==> src/rtl/div_unit_pkg.sv <==
// Shared definitions for the iterative RV32M divide/remainder unit:
// operation codes, FSM state encodings and default widths.
package div_unit_pkg;

    localparam int DEF_XLEN  = 32;
    localparam int DEF_CNT_W = 6;

    typedef enum logic [1:0] {
        DIV_OP_DIV  = 2'd0,
        DIV_OP_DIVU = 2'd1,
        DIV_OP_REM  = 2'd2,
        DIV_OP_REMU = 2'd3
    } div_op_e;

    typedef enum logic [1:0] {
        DIV_IDLE = 2'd0,
        DIV_CALC = 2'd1,
        DIV_FIX  = 2'd2,
        DIV_DONE = 2'd3
    } div_state_e;

    function automatic logic is_signed_op(input div_op_e op);
        return (op == DIV_OP_DIV) || (op == DIV_OP_REM);
    endfunction

    function automatic logic is_quotient_op(input div_op_e op);
        return (op == DIV_OP_DIV) || (op == DIV_OP_DIVU);
    endfunction

endpackage

==> src/rtl/div_unit_step.sv <==
// One restoring radix-2 division iteration: shift in the next dividend bit,
// then subtract the divisor when it fits.
module div_unit_step #(
    parameter int XLEN = 32
) (
    input  logic [XLEN:0] rem,
    input  logic          dvd_msb,
    input  logic [XLEN:0] div,
    output logic [XLEN:0] rem_next,
    output logic          q_bit
);

    logic [XLEN:0] shifted;

    always_comb begin
        shifted  = {rem[XLEN-1:0], dvd_msb};
        q_bit    = (shifted >= div);
        rem_next = q_bit ? (shifted - div) : shifted;
    end

endmodule

==> src/rtl/div_unit.sv <==
// Multi-cycle RV32M divide/remainder unit with valid/ready request and response
// ports; one operation in flight, killable by flush.
module div_unit
    import div_unit_pkg::*;
#(
    parameter int XLEN  = DEF_XLEN,
    parameter int CNT_W = DEF_CNT_W
) (
    input  logic            clk,
    input  logic            rst,
    input  logic            in_valid,
    output logic            in_ready,
    input  logic [1:0]      in_op,
    input  logic [XLEN-1:0] in_a,
    input  logic [XLEN-1:0] in_b,
    input  logic            flush,
    output logic            out_valid,
    input  logic            out_ready,
    output logic [XLEN-1:0] out_data,
    output logic            busy
);

    localparam logic [XLEN-1:0] MIN_INT = {1'b1, {(XLEN-1){1'b0}}};

    div_state_e      state, state_next;
    div_op_e         op_r;
    logic [XLEN:0]   rem_r, div_r;
    logic [XLEN-1:0] dvd_r;
    logic [CNT_W-1:0] cnt_r;
    logic            sign_quo, sign_rem;

    div_op_e         req_op;
    logic            req_signed, a_neg, b_neg, special, accept;
    logic [XLEN-1:0] abs_a, abs_b;
    logic [XLEN:0]   step_rem;
    logic            step_q;

    // Request decode: operands become magnitudes for signed ops, and the two
    // corner cases that bypass the iteration are detected here.
    always_comb begin
        req_op     = div_op_e'(in_op);
        req_signed = is_signed_op(req_op);
        a_neg      = req_signed && in_a[XLEN-1];
        b_neg      = req_signed && in_b[XLEN-1];
        abs_a      = a_neg ? -in_a : in_a;
        abs_b      = b_neg ? -in_b : in_b;
        special    = (in_b == '0) ||
                     (req_signed && (in_a == MIN_INT) && (in_b == '1));
        accept     = (state == DIV_IDLE) && in_valid && !flush;
    end

    div_unit_step #(.XLEN(XLEN)) u_step (
        .rem      (rem_r),
        .dvd_msb  (dvd_r[XLEN-1]),
        .div      (div_r),
        .rem_next (step_rem),
        .q_bit    (step_q)
    );

    always_ff @(posedge clk) begin
        if (rst) state <= DIV_IDLE;
        else     state <= state_next;
    end

    always_comb begin
        state_next = state;
        if (flush) begin
            state_next = DIV_IDLE;
        end else begin
            case (state)
                DIV_IDLE: if (in_valid) state_next = special ? DIV_FIX : DIV_CALC;
                DIV_CALC: if (cnt_r == CNT_W'(1)) state_next = DIV_FIX;
                DIV_FIX:  state_next = DIV_DONE;
                DIV_DONE: if (out_valid && out_ready) state_next = DIV_IDLE;
                default:  state_next = DIV_IDLE;
            endcase
        end
    end

    // Quotient bits shift into the low end of the dividend register, so at the
    // end of CALC dvd_r holds the quotient magnitude and rem_r the remainder.
    // out_valid is registered, so it rises one cycle after entering DONE.
    always_ff @(posedge clk) begin
        if (rst) begin
            op_r      <= DIV_OP_DIV;
            rem_r     <= '0;
            div_r     <= '0;
            dvd_r     <= '0;
            cnt_r     <= '0;
            sign_quo  <= 1'b0;
            sign_rem  <= 1'b0;
            out_valid <= 1'b0;
            out_data  <= '0;
        end else begin
            out_valid <= (state == DIV_DONE) && (state_next == DIV_DONE);
            if (accept) begin
                op_r  <= req_op;
                div_r <= {1'b0, abs_b};
                cnt_r <= CNT_W'(XLEN);
                if (in_b == '0) begin
                    dvd_r    <= '1;
                    rem_r    <= {1'b0, in_a};
                    sign_quo <= 1'b0;
                    sign_rem <= 1'b0;
                end else if (special) begin
                    dvd_r    <= in_a;
                    rem_r    <= '0;
                    sign_quo <= 1'b0;
                    sign_rem <= 1'b0;
                end else begin
                    dvd_r    <= abs_a;
                    rem_r    <= '0;
                    sign_quo <= a_neg ^ b_neg;
                    sign_rem <= a_neg;
                end
            end else if (state == DIV_CALC) begin
                rem_r <= step_rem;
                dvd_r <= {dvd_r[XLEN-2:0], step_q};
                cnt_r <= cnt_r - CNT_W'(1);
            end else if ((state == DIV_FIX) && !flush) begin
                if (is_quotient_op(op_r))
                    out_data <= sign_quo ? -dvd_r : dvd_r;
                else
                    out_data <= sign_rem ? -rem_r[XLEN-1:0] : rem_r[XLEN-1:0];
            end
        end
    end

    assign in_ready = (state == DIV_IDLE);
    assign busy     = (state != DIV_IDLE);

endmodule
==> config.mk <==
export PLATFORM = asap7
export DESIGN_NAME = div_unit
export DESIGN_NICKNAME = d
export VERILOG_FILES = /design/src/rtl/div_unit_pkg.sv /design/src/rtl/div_unit_step.sv /design/src/rtl/div_unit.sv
export SDC_FILE = /design/constraint.sdc
export NUM_CORES = 1
export LEC_CHECK = 0
export BUFFER_PORTS_ARGS = -buffer_cell BUFx3_ASAP7_75t_R
export CORE_MARGIN = 0.5
export CORE_UTILIZATION = 53
export CORNER = TC
export CTS_CLUSTER_DIAMETER = 10
export DETAILED_ROUTE_END_ITERATION = 6
export GPL_TIMING_DRIVEN = 1
export HOLD_SLACK_MARGIN = 6.0
export PLACE_DENSITY = 0.87
export SLEW_MARGIN = 10
export SYNTH_ARGS = -nofsm -noshare
export SYNTH_HDL_FRONTEND = slang
export SYNTH_SLANG_ARGS = --single-unit
==> constraint.sdc <==
# times in ps, capacitances in fF
create_clock -name clk -period 434 [get_ports clk]
set_input_delay 0 -clock clk [delete_from_list [all_inputs] [get_ports clk]]
set_output_delay 0 -clock clk [all_outputs]
set_load 10 [all_outputs]
==> metrics.cfg <==
[status]
outcome = complete, but fails checks
violations = setup timing

[yosys]
yosysMostFrequentCell = XNOR2x2
synth_top_cell_by_area = DFFHQNx1
synthTopCellsByCount = XNOR2x2, DFFHQNx1, OA211x2, INVx1, AO21x1
ys_ff_latch = 140
synth_cells = 1416
synth_top_area_share_pct = 23.0
synth_area_um2 = 178
yosys_warnings = 1
ys.flop_type = DFFHQNx1
async_flop_share_pct = 0
syn_nets = 1488
syn_avg_cell_area_um2 = 0.125
synthTopCellsByArea = DFFHQNx1, XNOR2x2, OA211x2
seq_area_frac_synth_pct = 23.0
synth_cell_types = 36

[pwr]
comb_power_share_pct = 52.1
power_frac_clock_pct = 20.9
p_int_mw = 1.15
swShare_pct = 33.7
ir_worst_vdd_mv = 3.57
switchingPower_uw = 586
p_total_mw = 1.74
p_leak_nw = 204
p_per_area_nw_per_um2 = 8020
pwr-share-seq_pct = 27.0

[critical_path]
worst-setup-path-type = reg2reg
endpoint_kind = flip-flop
required_ps = 511
r2r_slack_ps = -12
worstReg2RegEnd = rem_r[25]
r2r-start = rem_r[5]
crit_path_start_kind = flip-flop
r2r_cells = 11
cp_max_fo = 4
arrival_ps = 523

[route]
wl_m3_um = 2160
drtPass1Iterations = 4
wirelength_um = 4410
drc_errors = 0
via_per_inst = 7.86
m2_length_um = 1510
first_iter_violations = 396
wl_m4_um = 653
vias = 15147
drtAntennaViolNets = 0
wl_per_cell_um = 2.29

[placement]
hpwl_um = 3200
io_buffers = 105
placed_cells = 1695
gp_congestion = 0.620

[sta]
slew_viol_final = 0
fmaxAchievable_mhz = 2240
period_minus_slack_ps = 446
skew_ps = 6.39
fin_crit_sh_pct = 103
finalSetupViolCount = 19
max_slew_margin_pct = 18.2
worst_slack_ps = -12.0
finalHoldViolCount = 0
rsz0062_at_grt = yes
max_slew.worst_pin.slew_ps = 262
tns_ps = -63.8

[clock_tree]
clock_sinks = 140
numCtsBuffers = 17
ctsLongestPathBuffers = 2
htreeDepth = 4
cts_tree = done
clk_pin_slew_ps = 16
worstSkewPairLatency_ps = 87
cts-root-buf = BUFx4

[hold_path]
holdPathStages = 6
hp-class = in2reg
hold_end = div_r[31]
min_from = in_b[29]

[floorplanning]
coreArea_um2 = 330
ios = 106
initial_utilization_pct = 53.8
fp-row-count = 67
design.die.area_um2 = 373
chipWidth_um = 19.3
die_h_um = 19.3

[finish]
layout-drive-gt1-share_pct = 59.1
area_delta_synth_final_pct = 22.1
n_antenna_cell = 0
instances_no_fill = 1928
final_nets = 1854

[grt]
grtUsageTotal_pct = 14.3
grt-ovfl-total = 0
grt_pass1_vias = 13697
grt_max_degree = 94
grt_pass1_wl_um = 6770

[job]
maxCapViolCount = 0

## registers in the layout, summed over array words and instances, names as in the netlist
name       cells
div_r         32
dvd_r         32
out_data      32
rem_r         32
cnt_r          6
state          2
op_r           1
out_valid      1
sign_quo       1
sign_rem       1
## cells by family after synthesis
group | share of synthesized area, %
and+or+nand+nor | 18.4
xor gates and xnor gates | 17.6
AOI/OAI and AO/OA | 32.9
adders and majority gates | 1.08
buffers and inverters | 7.04
DFF | 23.0
## how the worst max path moves through the flow
stage               startpoint   endpoint  slack [ps]  depth (start not counted)
floorplan              in_b[4]   dvd_r[6]         -23                         11
global placement       in_b[4]  rem_r[24]         -12                         12
detailed placement     in_b[4]  rem_r[24]         -15                         12
CTS                   rem_r[5]  rem_r[25]          -8                         11
global route          rem_r[5]  rem_r[25]         -15                         11
finish                rem_r[5]  rem_r[25]         -12                         11
## cell type report
type                    count  area [um^2]
multi-input cells        1060          125
flip-flops and latches    140         40.9
well taps                 134         3.91
clock buffers              20         3.81
clock inverters            11         1.24
fillers                  1503          113
inverters                 112         4.91
repair buffers            451         37.3
## per-layer routing
metal	part of all wire [%]	GRT usage [%]	up-vias
M1	-	-	5795
M2	34	34.4	8014
M3	49	29.1	1218
M4	15	3.08	118
M5	1.9	2.59	2
M6	0.068	0	0
M7	0	0	-
## power by group through the flow
stage / logic [mW] / clock network, mW / registers, mW
3_3_place_gp: 0.827 / 0 / 0.480
3_5_place_dp: 0.838 / 0 / 0.481
6_report: 0.905 / 0.364 / 0.469
5_1_grt: 0.933 / 0.374 / 0.470
2_1_floorplan: 0.701 / 0 / 0.473
4_1_cts: 0.879 / 0.362 / 0.468
## through the flow
step	instance area [um^2]	setup slack, ps	hold WS, ps	util, %
detailed placement	196	-15.3	35.2	59.4
global placement	196	-11.7	35.3	59.4
global route	217	-15.4	6.27	65.6
floorplan	178	-22.8	10.4	-
CTS	215	-7.88	6.34	65.2
finish	217	-12.0	8.76	65.6
## worst max-delay path, cell delays in order, from the launching register on
cell      delay, ps
DFFHQNx1         70
XNOR2x2          45
AND2x2           21
AO32x1           32
OA211x2          35
OA211x2          39
AO221x1          39
XNOR2x2          32
OA21x2           23
XNOR2x2          34
AO221x1          28
OA211x2          36
## cells in the final DEF (no fill, tap or decap), types with 5 or more instances in the layout
| cell type | n |
|---|---|
| OA22x2 | 10 |
| AO221x1 | 37 |
| BUFx6f | 9 |
| OR2x2 | 23 |
| INVx1 | 111 |
| AO22x1 | 6 |
| AO21x1 | 105 |
| AND4x1 | 28 |
| BUFx10 | 17 |
| OA31x2 | 10 |
| AND2x2 | 90 |
| AO32x1 | 15 |
| BUFx2 | 186 |
| BUFx3 | 256 |
| AOI221x1 | 7 |
| DFFHQNx1 | 137 |
| XNOR2x2 | 152 |
| OR3x1 | 49 |
| MAJx2 | 13 |
| OAI21x1 | 24 |
| AND3x1 | 49 |
| NAND2x1 | 74 |
| OA21x2 | 96 |
| INVx3 | 5 |
| AOI21x1 | 14 |
| XOR2x2 | 43 |
| OA211x2 | 121 |
| OR4x1 | 8 |
| OR5x1 | 8 |
| AOI211x1 | 38 |
| NOR2x1 | 17 |
## repair_timing
item	4_1_cts	5_1_grt
setup endpoints to repair	23	34
hold buffers	186	0
pin swaps	4	16
hold endpoints to repair	103	0
resized for setup	3	12
setup buffers	5	11
Note: power is estimated with default switching activity, not from simulation.
